[config.mk]
export PLATFORM = ihp-sg13g2
export DESIGN_NAME = led_seq_ctrl
export DESIGN_NICKNAME = d
export VERILOG_FILES = /design/src/rtl/led_seq_ctrl.sv
export SDC_FILE = /design/constraint.sdc
export NUM_CORES = 1
export LEC_CHECK = 0
export BUFFER_PORTS_ARGS = -buffer_cell sg13g2_buf_1
export CAP_MARGIN = 20
export CORE_MARGIN = 20
export CORE_UTILIZATION = 62
export CTS_CLUSTER_DIAMETER = 50
export DETAILED_ROUTE_END_ITERATION = 8
export GPL_TIMING_DRIVEN = 0
export PLACE_DENSITY = 0.83
export SLEW_MARGIN = 0
export SYNTH_ARGS = -nofsm -noshare
export SYNTH_HDL_FRONTEND = slang
export SYNTH_SLANG_ARGS = --single-unit
[constraint.sdc]
create_clock -name clk -period 6.6 [get_ports clk]
set_input_delay 0.33 -clock clk [delete_from_list [all_inputs] [get_ports clk]]
set_output_delay 0.33 -clock clk [all_outputs]
set_load 0.05 [all_outputs]
[src/rtl/led_seq_ctrl.sv]
// led_seq_ctrl: register-mapped sequencer for the LED register (direct, blink, rotate-left/right).
// Defining LED_SEQ_IRQ_EN adds the step-wrap interrupt (irq port, STATUS[29], CTRL bit3 IE).
module led_seq_ctrl #(
    parameter int unsigned DEFAULT_PERIOD = 25000000,
    parameter int unsigned STEP_W         = 8
) (
    input  logic        clk,
    input  logic        reset,
    input  logic        we,
    input  logic [1:0]  addr,
    input  logic [3:0]  byteen,
    input  logic [31:0] wdata,
    output logic [31:0] rdata,
    output logic [3:0]  led_byteen,
    output logic [31:0] led_din
`ifdef LED_SEQ_IRQ_EN
    ,
    output logic        irq
`endif
);

    typedef enum logic [1:0] {
        IDLE = 2'd0,
        LOAD = 2'd1,
        RUN  = 2'd2
    } state_t;

    localparam logic [1:0] M_DIRECT = 2'd0;
    localparam logic [1:0] M_BLINK  = 2'd1;
    localparam logic [1:0] M_ROTL   = 2'd2;
    localparam logic [1:0] M_ROTR   = 2'd3;

`ifdef LED_SEQ_IRQ_EN
    localparam logic [3:0] CTRL_MASK = 4'hF;
`else
    localparam logic [3:0] CTRL_MASK = 4'h7;
`endif

    state_t             state;
    logic [3:0]         ctrl;
    logic [31:0]        period;
    logic [31:0]        pattern;
    logic [31:0]        cnt;
    logic [31:0]        cur;
    logic [STEP_W-1:0]  step;
    logic               phase;
    logic               irq_pend;

    logic        wr_ctrl, wr_period, wr_pattern, wr_status;
    logic [3:0]  ctrl_nxt;
    logic        en_nxt, mode_change, run_stop, boundary, step_tick;
    logic [31:0] period_m1, cur_rotl, cur_rotr;

    function automatic logic [31:0] merge_bytes(input logic [31:0] old_val,
                                                input logic [31:0] new_val,
                                                input logic [3:0]  be);
        logic [31:0] r;
        r = old_val;
        for (int i = 0; i < 4; i++) begin
            if (be[i]) r[8*i +: 8] = new_val[8*i +: 8];
        end
        return r;
    endfunction

    assign wr_ctrl    = we && (addr == 2'd0);
    assign wr_period  = we && (addr == 2'd1);
    assign wr_pattern = we && (addr == 2'd2);
    assign wr_status  = we && (addr == 2'd3);

    // FSM decisions look at the CTRL value being written this cycle, so a disabling write stops pulses at once.
    assign ctrl_nxt    = (wr_ctrl && byteen[0]) ? (wdata[3:0] & CTRL_MASK) : ctrl;
    assign en_nxt      = ctrl_nxt[0];
    assign mode_change = wr_ctrl && (ctrl_nxt[2:1] != ctrl[2:1]);
    assign run_stop    = !en_nxt || (ctrl_nxt[2:1] == M_DIRECT);

    assign period_m1 = (period == 32'd0) ? 32'd0 : period - 32'd1;
    assign boundary  = (cnt >= period_m1);
    assign step_tick = (state == RUN) && !run_stop && !wr_pattern && !mode_change
                       && !wr_period && boundary;

    assign cur_rotl = {cur[30:0], cur[31]};
    assign cur_rotr = {cur[0], cur[31:1]};

    // NOTE: sequential state uses non-blocking assignments only, so every register sees pre-edge values.
    always_ff @(posedge clk) begin
        if (reset) begin
            state      <= IDLE;
            ctrl       <= 4'h0;
            period     <= DEFAULT_PERIOD;
            pattern    <= 32'd0;
            cnt        <= 32'd0;
            cur        <= 32'd0;
            step       <= '0;
            phase      <= 1'b0;
            irq_pend   <= 1'b0;
            led_byteen <= 4'h0;
            led_din    <= 32'd0;
        end else begin
            led_byteen <= 4'h0;
            if (wr_ctrl)    ctrl    <= ctrl_nxt;
            if (wr_period)  period  <= merge_bytes(period, wdata, byteen);
            if (wr_pattern) pattern <= merge_bytes(pattern, wdata, byteen);

            if (wr_pattern && (ctrl[2:1] == M_DIRECT)) begin
                led_byteen <= byteen;
                led_din    <= wdata;
            end

            case (state)
                IDLE: begin
                    if (en_nxt && (ctrl_nxt[2:1] != M_DIRECT)) state <= LOAD;
                end
                LOAD: begin
                    cur        <= pattern;
                    cnt        <= 32'd0;
                    phase      <= 1'b0;
                    led_byteen <= 4'hF;
                    led_din    <= pattern;
                    state      <= RUN;
                end
                RUN: begin
                    if (run_stop) begin
                        state <= IDLE;
                    end else if (wr_pattern || mode_change) begin
                        state <= LOAD;
                    end else if (wr_period) begin
                        cnt <= 32'd0;
                    end else if (boundary) begin
                        cnt        <= 32'd0;
                        led_byteen <= 4'hF;
                        case (ctrl[2:1])
                            M_BLINK: begin
                                phase   <= ~phase;
                                led_din <= phase ? pattern : 32'd0;
                            end
                            M_ROTL: begin
                                cur     <= cur_rotl;
                                led_din <= cur_rotl;
                            end
                            M_ROTR: begin
                                cur     <= cur_rotr;
                                led_din <= cur_rotr;
                            end
                            default: ;
                        endcase
                    end else begin
                        cnt <= cnt + 32'd1;
                    end
                end
                default: state <= IDLE;
            endcase

            // A STATUS write beats a simultaneous step increment.
            if (wr_status) begin
                step     <= '0;
                irq_pend <= 1'b0;
            end else if (step_tick) begin
                step <= step + 1'b1;
`ifdef LED_SEQ_IRQ_EN
                if (&step) irq_pend <= 1'b1;
`endif
            end
        end
    end

    // NOTE: rdata gets a default before the case so no path leaves it unassigned (no latch).
    always_comb begin
        rdata = 32'd0;
        case (addr)
            2'd0: rdata[3:0] = ctrl;
            2'd1: rdata = period;
            2'd2: rdata = pattern;
            2'd3: begin
                rdata[31:30]       = state;
                rdata[29]          = irq_pend;
                rdata[28]          = phase;
                rdata[STEP_W-1:0]  = step;
            end
            default: rdata = 32'd0;
        endcase
    end

`ifdef LED_SEQ_IRQ_EN
    assign irq = irq_pend & ctrl[3];
`endif

endmodule

# == After elaboration in Yosys (flattened, before gate mapping) ==
# Cells that the tools add are included.
# word_totals
inputBits,41
regBits,178
output_inout_bits,68
elab_cells,119
# op_classes
order_cmp,1
add_sub_neg,3
n_mux,41
n_eq_ne,17
bitwise_logic,1
n_reduce_logical,40
# ops
op,n
$mux W32,15
$pmux W32 S2,4
$pmux W32 S3,1
$pmux W20 S2,1
$add A32 B1 Y32 const B,1
$ge A32 B32 Y1,1
$logic_not A32 Y1,1
$sub A32 B1 Y32 const B,1
$pmux W4 S3,2
$mux W4,5
$reduce_and A2 Y1,9
$pmux W4 S4,1
$logic_and A1 B1 Y1,13
$reduce_and A6 Y1,2
$eq A2 B2 Y1 const B,5
$ne A2 B2 Y1 const B,5
$add A8 B1 Y8 const B,1
$logic_not A2 Y1,4
$pmux W4 S2,1
$eq A2 B1 Y1 const B,3
$mux W2,3
$pmux W2 S3,1
$logic_not A1 Y1,5
$mux W1,5
other kinds (11),13

# == Longest topological paths before layout ==
# Gate-level depths: netlist of run 1.
# depth
depth_word,12
ltp_mapped,19
ltp_nobuf,12

# == Least setup slack after synthesis of run 1 ==
# Ideal clock, no wire load.
# synth_timing
path_kind,input -> register
from,in byteen[0]
to,reg cnt[31]
path_buffers,7
arrival_ns,2.350
t_required_ns,6.480
setup_slack_ns,4.130
stages,19
cell_sequence,buf_2 -> and2_1 -> buf_1 -> nand3_1 -> o21ai_1 -> nand3_1 -> buf_2 -> a21oi_2 -> and4_1 -> buf_2 -> and4_1 -> buf_1 -> and4_1 -> buf_2 -> nand4_1 -> buf_2 -> nor4_1 -> xnor2_1 -> nor2_1
# synth_via
elab_chain_len,7
elab_cells_between_ends,11
# synth_rtl
item,line,text
"start, declared",11,"input logic [3:0] byteen,"
$logic_and A1 B1 Y1 (*),71,assign ctrl_nxt = (wr_ctrl && byteen[0]) ? (wdata[3:0] & CTRL_MASK) : ctrl;
$mux W3 (*),71,
$ne A2 B2 Y1,73,assign mode_change = wr_ctrl && (ctrl_nxt[2:1] != ctrl[2:1]);
$logic_and A1 B1 Y1,73,
$logic_or A1 B1 Y1,124,end else if (wr_pattern || mode_change) begin
$ne A2 B2 Y1 (no source line),-,
$reduce_and A3 Y1 (no source line) (*),-,
"end signal, assigned",147,cnt <= cnt + 32'd1;
"end, declared",43,logic [31:0] cnt;
# Mark *: on every way between the ends. The rest lies on a longest branch, timed or not.
# A chain may end at the register's enable or synchronous reset.

# == Worst setup path in the final report of run 1 ==
# layout_timing
from,reg period[0]
to,reg cur[13]
# layout_via
elab_chain_len,5
elab_cells_between_ends,6
# layout_rtl
item,line,text
"start, declared",41,logic [31:0] period;
"start signal, assigned",101,"if (wr_period) period <= merge_bytes(period, wdata, byteen);"
$sub A32 B1 Y32 / $logic_not A32 Y1 (equally long branches),76,assign period_m1 = (period == 32'd0) ? 32'd0 : period - 32'd1;
$mux W32 (*),76,
$ge A32 B32 Y1 (*),77,assign boundary = (cnt >= period_m1);
$ne A2 B2 Y1 (no source line) (*),-,
$reduce_and A6 Y1 (no source line) (*),-,
"end signal, assigned",114,cur <= pattern;
"end signal, assigned",137,cur <= cur_rotl;
"end signal, assigned",141,cur <= cur_rotr;
"end, declared",44,logic [31:0] cur;
# Marked as above.

==> results of run 1 <==
==> layout by cell type (no fill, tap or decap), types with 33 or more instances in the layout <==
cell type,count
a21oi_1,120
a22oi_1,105
buf_1,412
buf_8,41
dfrbpq_1,178
inv_1,108
mux2_1,214
nand2_1,174
nor2_1,147
nor2b_1,46
o21ai_1,79
tiehi,178
xnor2_1,33
==> final timing paths <==
kind                           from                      end  cells past startpoint
min reg2reg    cnt[31]$_SDFFE_PP0P_     cnt[31]$_SDFFE_PP0P_                      2
min                        wdata[3]  pattern[3]$_SDFFE_PP0P_                      3
max          period[0]$_SDFFE_PP0P_     cur[13]$_SDFFE_PP0P_                     20
max reg2reg  period[0]$_SDFFE_PP0P_     cur[13]$_SDFFE_PP0P_                     20
==> per-layer routing <==
metal / part of all wire [%] / track usage, % / wire (um)
Metal5: 0.15 / 0 / 89
Metal4: 9.3 / 1.28 / 5560
Metal3: 40 / 19.3 / 23800
Metal2: 51 / 36.3 / 30600
==> power groups by stage <==
stage | clock network [mW] | logic, mW | registers [mW]
CTS | 1.10 | 0.185 | 1.47
floorplan | 0 | 0.114 | 1.50
global route | 1.15 | 0.205 | 1.47
global placement | 0 | 0.171 | 1.49
detailed placement | 0 | 0.184 | 1.49
finish | 1.10 | 0.190 | 1.47
==> stage by stage <==
stage / util, % / cells
global route: 75.1 / 2128
global placement: 69.3 / 1976
finish: 75.1 / 2128
floorplan: - / 1875
detailed placement: 71.0 / 2065
CTS: 75.1 / 2128
==> flip-flops by register name (all words and copies together) (netlist names) <==
| signal | count |
|---|---|
| cnt | 32 |
| ctrl | 3 |
| pattern | 32 |
| cur | 32 |
| led_byteen | 4 |
| led_din | 32 |
| period | 32 |
| phase | 1 |
| step | 8 |
| state | 2 |
==> worst min-delay path: stages <==
cell	delay, ps
buf_1	80
nand2_1	40
a21oi_1	50
==> kinds of logic (layout without fill, tap and decap cells) <==
group,count (synthesis),in the layout,share of synthesized area [%]
compound gates,323,323,13.1
xor+xnor,44,44,2.61
buf+inv,364,617,11.8
flops,178,178,35.7
mux,218,218,16.4
other cells,1,178,0.0297
simple gates,570,570,20.3
==> layout make-up <==
type                            instances  area, sq um
Fill cell                            1743         9520
Inverter                               94          512
Sequential cell                       178         8720
Timing Repair Buffer                  190         1380
Clock inverter                         14         76.2
Clock buffer                           49         1500
Multi-Input combinational cell       1155        12800
Tie cell                              178         1290
Buffer                                270         2380
==> run metrics, run 1 <==
worst rel slew slack=84.4%; Diodes inserted=0; first-pass GRT wire length=90.8 mm; power share of the clock group=39.8%; CTS tree=built; Worst setup SP type=flop; CTS clock-pin slew for the worst setup and hold paths=30 ps; Slew @ Worst Pin=roughly 400 ps; post-route cell area=28700 sq um; die area=56900 sq um; Total Power=2.76 mW; Slew Viols, Final=0; CP Cell Sequence=buf_16, buf_1, nor4_2, nand4_1, buf_4, or4_1, buf_1, o21ai_1, o21ai_1, a21o_1, a221oi_1, and4_1, a221oi_1, buf_4, o21ai_1, buf_8, buf_16, buf_1, mux2_1, nor2b_1; H-tree levels=5; Main synth FF type=dfrbpq_1; DRT Pass-1 Iters=4; Fin. Hold Viols=0; RSZ-0062 raised after global routing=no; CTS Buf Count=49; clock skew=5.62 ps; Post CTS Setup Buffer Count=0; n_taps=0; CP delay by family, top=buffers and inverters; Gate Count Post-Synth=1698; register share of total power=roughly 53%; Bufs and invs on worst path=8; Pleak=~760 nW; commonest cells in the synthesized netlist=buf_1 (222), mux2_1 (214), dfrbpq_1 (178); RePlAce Congestion=0.525; Period minus WS final=about 3600 ps; Max Root-Sink Buffers=3; Die Y=239 um; Post-DP Area=27100 sq um; hold buffer count at CTS=0; max-cap viol count=0; #FFs+latches synth=178; Post-Syn Area per Cell=14.4 sq um; share of layout cells above drive strength 1=5.55%; combinational power share=6.9%; DR iter-0 viols=about 1100; reg2reg setup slack=between 3000 and 4000 ps; most common cell in the netlist=buf_1; CTS resizes=0; Switching Share=18.3%; Req. time, crit path=6850 ps; P_int=2.26 mW; post-DR wirelength/cell=~28 um; Worst path slowest cell=nor4_2; drt via density=6.31; failing checks=fanout limit; worst path arrival time=about 3800 ps; vias in the first global route=between 10000 and 15000; class of the worst hold path=input port to flop; Starting Density=between 60% and 70%; WHS=176 ps; NetSw=0.506 mW; post-synth top area share=35.7%; Synth Warn #=1; Yosys top cell by area=dfrbpq_1; Critical Path Fanout Max=8; max-fanout violation count=1; total track usage=13.7%; sequential element share of the synthesized area=35.7%; outcome=finished with violations; nets=2157; clock sinks=between 150 and 200; pre-CTS setup slack=about 3100 ps; setup TNS=0 ps; Setup-failing EPs final=0; max incr delay on CP=360 ps; top cells by area, synth=dfrbpq_1 (36%), mux2_1 (16%), buf_1 (6.6%), nand2_1 (5.2%), a22oi_1 (4.7%); PD cells=about 96 nW/um^2; Tcrit/Tclk final=53.8%; Area Overhead vs Synth=17.4%; total grt overflow=0; post-route ant nets=0; largest net degree at the start of global routing=17; WL final=approximately 60 mm; vias=13400; Synth cell types=39; core area=between 30000 and 40000 sq um; Peak VDD IR=5.12 mV; Residual DRC=0; clk root buf=buf_8; Port Buffers=a little over 100; HPWL Detailed=48.2 mm; number of placement rows=about 50; die width=239 um; Clock Latency Late Sink=380 ps; Crit Path Class=flop to flop; Setup crit end kind=flop; Top-Level Pins=109; Worst Slack Setup Final=between 3000 and 4000 ps; initial antenna violation count=0; synthesized area=24500 sq um; Highest Clock Rate=between 200 and 300 MHz
Power figures use the tool's default switching activity.
==> run 2, diff against run 1 <==
- ABC_AREA: default -> 1
- CORE_UTILIZATION: 62 -> 55
- PLACE_DENSITY: 0.83 -> 0.79
- clock period: 6.6 -> 2.9 ns (I/O delays scaled with it)
==> run metrics, run 2 <==
outcome=finished with violations; failing checks=fanout limit, setup timing; Slew Viols, Final=0; Port Buffers=107; post-route ant nets=0; Top-Level Pins=109; max-fanout violation count=1; max-cap viol count=0; Synth Warn #=1; Total Power=approximately 6.5 mW; Setup crit end kind=flop; total grt overflow=0; FF-to-FF End=ctrl[2]$_SDFFE_PP0P_; sequential element share of the synthesized area=40.7%; hold buffer count at CTS=0; Worst Slack Setup Final=-546 ps; Worst Setup EP=ctrl[2]$_SDFFE_PP0P_; die width=about 240 um; max incr delay on CP=250 ps; vias=around 15000; class of the worst hold path=input port to flop; post-synth top area share=a little over 40%; commonest non-fill, non-tap cell in the layout=buf_1; vias in the first global route=13000; Yosys top cell by area=dfrbpq_1; # fillers=1614; Crit. Startpoint=ctrl[2]$_SDFFE_PP0P_; PD cells=224 nW/um^2; drt via density=about 6.6; Starting Density=56.4%; Pleak=790 nW; CTS tree=built; Setup-failing EPs final=110; Main synth FF type=dfrbpq_1; H-tree levels=5; Diodes inserted=0; WL final=69.9 mm; pre-CTS setup slack=-1100 ps; Area Overhead vs Synth=35.0%; top cells by area, synth=dfrbpq_1 (41%), nand2_1 (11%), o21ai_1 (9.7%), a21oi_1 (9.4%), inv_1 (5.2%); clk root buf=buf_8; total track usage=14.8%; DRT Pass-1 Iters=5; initial antenna violation count=0; synthesized area=21400 sq um; Critical Path Fanout Max=7; Worst setup SP type=flop; largest net degree at the start of global routing=17; Slew @ Worst Pin=361 ps; most common cell in the netlist=nand2_1; Gate Count Post-Synth=1703; RePlAce Congestion=0.512; commonest cells in the synthesized netlist=nand2_1 (311), o21ai_1 (230), a21oi_1 (221); clock sinks=178; core area=roughly 38000 sq um; nets=2296; number of placement rows=51; Crit Path Class=flop to flop; worst path arrival time=3710 ps; die area=roughly 56000 sq um; Fin. Hold Viols=0; share of layout cells above drive strength 1=17.6%; Post-Syn Area per Cell=about 13 sq um; RSZ-0062 raised after global routing=yes; n_taps=0; Residual DRC=0; Highest Clock Rate=290 MHz; Die Y=roughly 240 um; Period minus WS final=3450 ps; most frequent cells in the layout=buf_1 (356), o21ai_1 (230), inv_1 (213), nand2_1 (194), tiehi (178); CTS Buf Count=49; final core utilization=approximately 76%; Worst path slowest cell=dfrbpq_2; Tcrit/Tclk final=119%; DR iter-0 viols=1564; Clock Latency Late Sink=380 ps; clock skew=approximately 13 ps; most numerous cell on the critical path=buf_1; HPWL Detailed=48.8 mm; post-DR wirelength/cell=30.8 um; R2R depth=38; Synth cell types=28; Req. time, crit path=3160 ps; first-pass GRT wire length=between 90 and 100 mm; #FFs+latches synth=around 180; RR Startpoint=ctrl[2]$_SDFFE_PP0P_; worst rel slew slack=85.6%; reg2reg setup slack=-550 ps; Max Root-Sink Buffers=3; Peak VDD IR=about 11 mV; CTS clock-pin slew for the worst setup and hold paths=approximately 30 ps
-- run 2: changes by cell type after synthesis, sizes merged, moves of 51 or more --
cell / previous run / this run
a21oi: 122 / 221
buf: 270 / 106
inv: 94 / 205
mux2: 215 / 0
nand2: 175 / 334
nor2: 149 / 98
o21ai: 79 / 230
-- run 2: layout make-up --
| class | instances | area, sq um | share of cell area (%) |
|---|---|---|---|
| multi-input combinational | 1213 | 11700 | 40.5 |
| sequential | 178 | 8730 | 30.2 |
| timing repair buffer | 333 | 3530 | 12.2 |
| clock buffer | 49 | 1500 | 5.20 |
| tie | 178 | 1290 | 4.46 |
| inverter | 205 | 1130 | 3.89 |
| buffer | 97 | 954 | 3.30 |
| clock inverter | 14 | 76.2 | 0.263 |
-- run 2: worst min path at each step --
stage,cells past startpoint,slack [ps],to,start
finish,3,20,pattern[1]$_SDFFE_PP0P_,wdata[1]
global route,3,-3,pattern[2]$_SDFFE_PP0P_,wdata[2]
CTS,3,5,pattern[1]$_SDFFE_PP0P_,wdata[1]
detailed placement,2,300,cnt[22]$_SDFFE_PP0P_,cnt[22]$_SDFFE_PP0P_
global placement,2,300,cnt[24]$_SDFFE_PP0P_,cnt[24]$_SDFFE_PP0P_
floorplan,2,260,led_byteen[0]$_SDFF_PP0_,byteen[0]
-- run 2: logic make-up (layout without fill, tap and decap cells) --
family                    count (synthesis)  count (layout)  share of synthesized area, %
and+or+nand+nor                         665             665                          25.6
AOI/OAI and AO/OA                       532             532                          23.2
DFF                                     178             178                          40.7
buffers and inverters                   311             698                          9.39
other                                     1             178                        0.0338
xor gates and xnor gates                 16              16                          1.08
-- run 2: timing repair --
| item | 4_1_cts | 5_1_grt |
|---|---|---|
| pin swaps | 29 | 48 |
| resized for setup | 186 | 197 |
| endpoints found under the setup margin | 109 | 109 |
| setup buffers | 86 | 72 |
-- run 2: worst max-delay path: cells and delay by family (launching register included) --
kind,cells,cell delay [ps]
buf+inv,36,2790
flops,1,250
compound gates,1,210
simple gates,1,80
-- run 2: power breakdown --
group | internal [mW] | switching (mW)
combinational | 0.159 | 0.386
clock | 1.65 | 0.861
sequential | 3.38 | 0.0420
-- run 2: per-stage QoR --
| stage | setup TNS [ps] | instances | instance area (sq um) | hold slack [ps] |
|---|---|---|---|---|
| finish | -29210 | 2267 | 28900 | 23.3 |
| global route | -51870 | 2267 | 28900 | -2.81 |
| CTS | -17990 | 2222 | 27500 | 4.54 |
| detailed placement | -85300 | 2087 | 24200 | 301 |
| global placement | -54010 | 1987 | 23500 | 299 |
| floorplan | 0 | 1880 | 22700 | 265 |
-- run 2: layer usage --
layer	vias to the layer above	routed length, um	track usage, %
Metal5	-	354	0
Metal4	56	11800	3.02
Metal3	1465	26600	21.2
Metal2	6682	31100	37.0
Metal1	6764	-	-
==> run 3, diff against run 2 <==
==> constraint.sdc (replaced) <==
create_clock -name clk -period 2.9 [get_ports clk]
set_input_delay 0.29 -clock clk [delete_from_list [all_inputs] [get_ports clk]]
set_output_delay 0.29 -clock clk [all_outputs]
set_load 0.05 [all_outputs]
==> run metrics, run 3 (synthesis results as in run 2) <==
outcome=finished with violations; failing checks=fanout limit, setup timing; post-route ant nets=0; n_taps=0; final core utilization=about 76%; Slew Viols, Final=0; total grt overflow=0; Storage cell area=8730 sq um; Period minus WS final=between 3000 and 4000 ps; initial antenna violation count=0; H-tree levels=5; share of layout cells above drive strength 1=between 15 and 20%; P_int=between 5 and 6 mW; Pleak=795 nW; DRT Pass-1 Iters=5; CTS Buf Count=49; Fin. Hold Viols=0; # fillers=approximately 1600; Diodes inserted=0; Top-Level Pins=between 100 and 150; core area=between 30000 and 40000 sq um; largest net degree at the start of global routing=17; wl on Metal2=around 31 mm; WL final=68.9 mm; die area=56400 sq um; Critical Path Fanout Max=8; Total Power=6.47 mW; NetSw=1.28 mW; die width=237 um; Tcrit/Tclk final=112%; power share of the clock group=38.9%; Metal4 WL=approximately 11 mm; worst rel slew slack=86.5%; post-DR wirelength/cell=30.8 um; HPWL Detailed=48.8 mm; commonest non-fill, non-tap cell in the layout=buf_1; pre-CTS setup slack=-1100 ps; Hold Startpoint=wdata[2]; RR Startpoint=period[0]$_SDFFE_PP0P_; Worst path slowest cell=dfrbpq_2; Metal3 WL post-DR=between 20 and 30 mm; Crit Path Class=flop to flop; DR iter-0 viols=1680; Setup-failing EPs final=109; hold buffer count at CTS=0; clock skew=10.1 ps; class of the worst hold path=input port to flop; Port Buffers=107; total track usage=14.8%; Switching Share=19.8%; WHS=172 ps; clk root buf=buf_8; area occupied by multi-input gates=11700 sq um; most numerous cell on the critical path=nand2_2; max incr delay on CP=190 ps; Worst setup SP type=flop; top sig layer=Metal5; combinational power share=8.2%; register share of total power=52.9%; worst path arrival time=approximately 3500 ps; Setup crit end kind=flop; clock sinks=178; Highest Clock Rate=about 300 MHz; Slew @ Worst Pin=~340 ps; Starting Density=a little under three fifths; Max Root-Sink Buffers=3; RSZ-0062 raised after global routing=yes; Worst Slack Setup Final=-357 ps; vias=14700; Die Y=approximately 240 um; CTS tree=built; Area Overhead vs Synth=34.0%; first-pass GRT wire length=94.4 mm; Clock Latency Late Sink=380 ps; max-fanout violation count=1; nets=2267; Crit. Startpoint=period[0]$_SDFFE_PP0P_; most frequent cells in the layout=buf_1 (327), o21ai_1 (230), inv_1 (214), nand2_1 (192), tiehi (178); max-cap viol count=0; CTS clock-pin slew for the worst setup and hold paths=roughly 30 ps; number of placement rows=51; drt via density=6.58; RePlAce Congestion=0.512; PD cells=225 nW/um^2; Peak VDD IR=between 15 and 20 mV; Residual DRC=0; Req. time, crit path=~3200 ps; vias in the first global route=about 13000
## run 3: cell count changes in the layout (fill, tap and decap cells not counted), sizes merged
cell,change
buf,-29
## run 3: path summary, 6_finish.rpt
check | slack [ps] | cells after the start | end
worst max-delay path | -360 | 33 | cur[27]$_SDFFE_PP0P_
worst min-delay path | 170 | 3 | pattern[2]$_SDFFE_PP0P_
worst max register to register | -360 | 33 | cur[27]$_SDFFE_PP0P_
worst min register to register | 320 | 2 | cnt[24]$_SDFFE_PP0P_
## run 3: stage by stage
stage / TNS (ps) / std cells / cell area [sq um]
floorplan: 0 / 1880 / 22700
global placement: -54040 / 1987 / 23500
detailed placement: -85590 / 2087 / 24200
CTS: -17990 / 2222 / 27500
global route: -51180 / 2238 / 28700
finish: -30110 / 2238 / 28700
## run 3: power groups by stage
stage               sequential, mW  clock, mW  combinational (mW)
floorplan                     3.47          0               0.252
global placement              3.45          0               0.409
detailed placement            3.45          0               0.436
CTS                           3.42       2.49               0.477
global route                  3.42       2.61               0.572
finish                        3.42       2.51               0.533
## run 3: layout make-up
cell class / instances / area share [%]
Buffer: 97 / 3.32
Clock buffer: 49 / 5.23
Clock inverter: 14 / 0.265
Inverter: 205 / 3.91
Multi-Input combinational cell: 1213 / 40.8
Sequential cell: 178 / 30.4
Tie cell: 178 / 4.49
Timing Repair Buffer: 304 / 11.6
## run 3: timing repair
action / in CTS / in global routing
endpoints found under the setup margin: 109 / 109
endpoints found under the hold margin: 0 / 0
setup buffers: 86 / 43
gates resized for setup: 186 / 199
pin swaps: 29 / 48
## run 3: worst max-delay path, delay by kind of cell (launching register included)
kind                   cells  cell delay (ps)
AND/OR/NAND/NOR           23             2080
buffers and inverters      8              750
AO/OA/AOI/OAI              2              140
flip-flops                 1              190
## run 3: per-layer routing
metal / GRT usage [%] / vias up
Metal5: 0 / -
Metal4: 3.02 / 67
Metal3: 21.2 / 1372
Metal2: 37.0 / 6591
Metal1: - / 6698
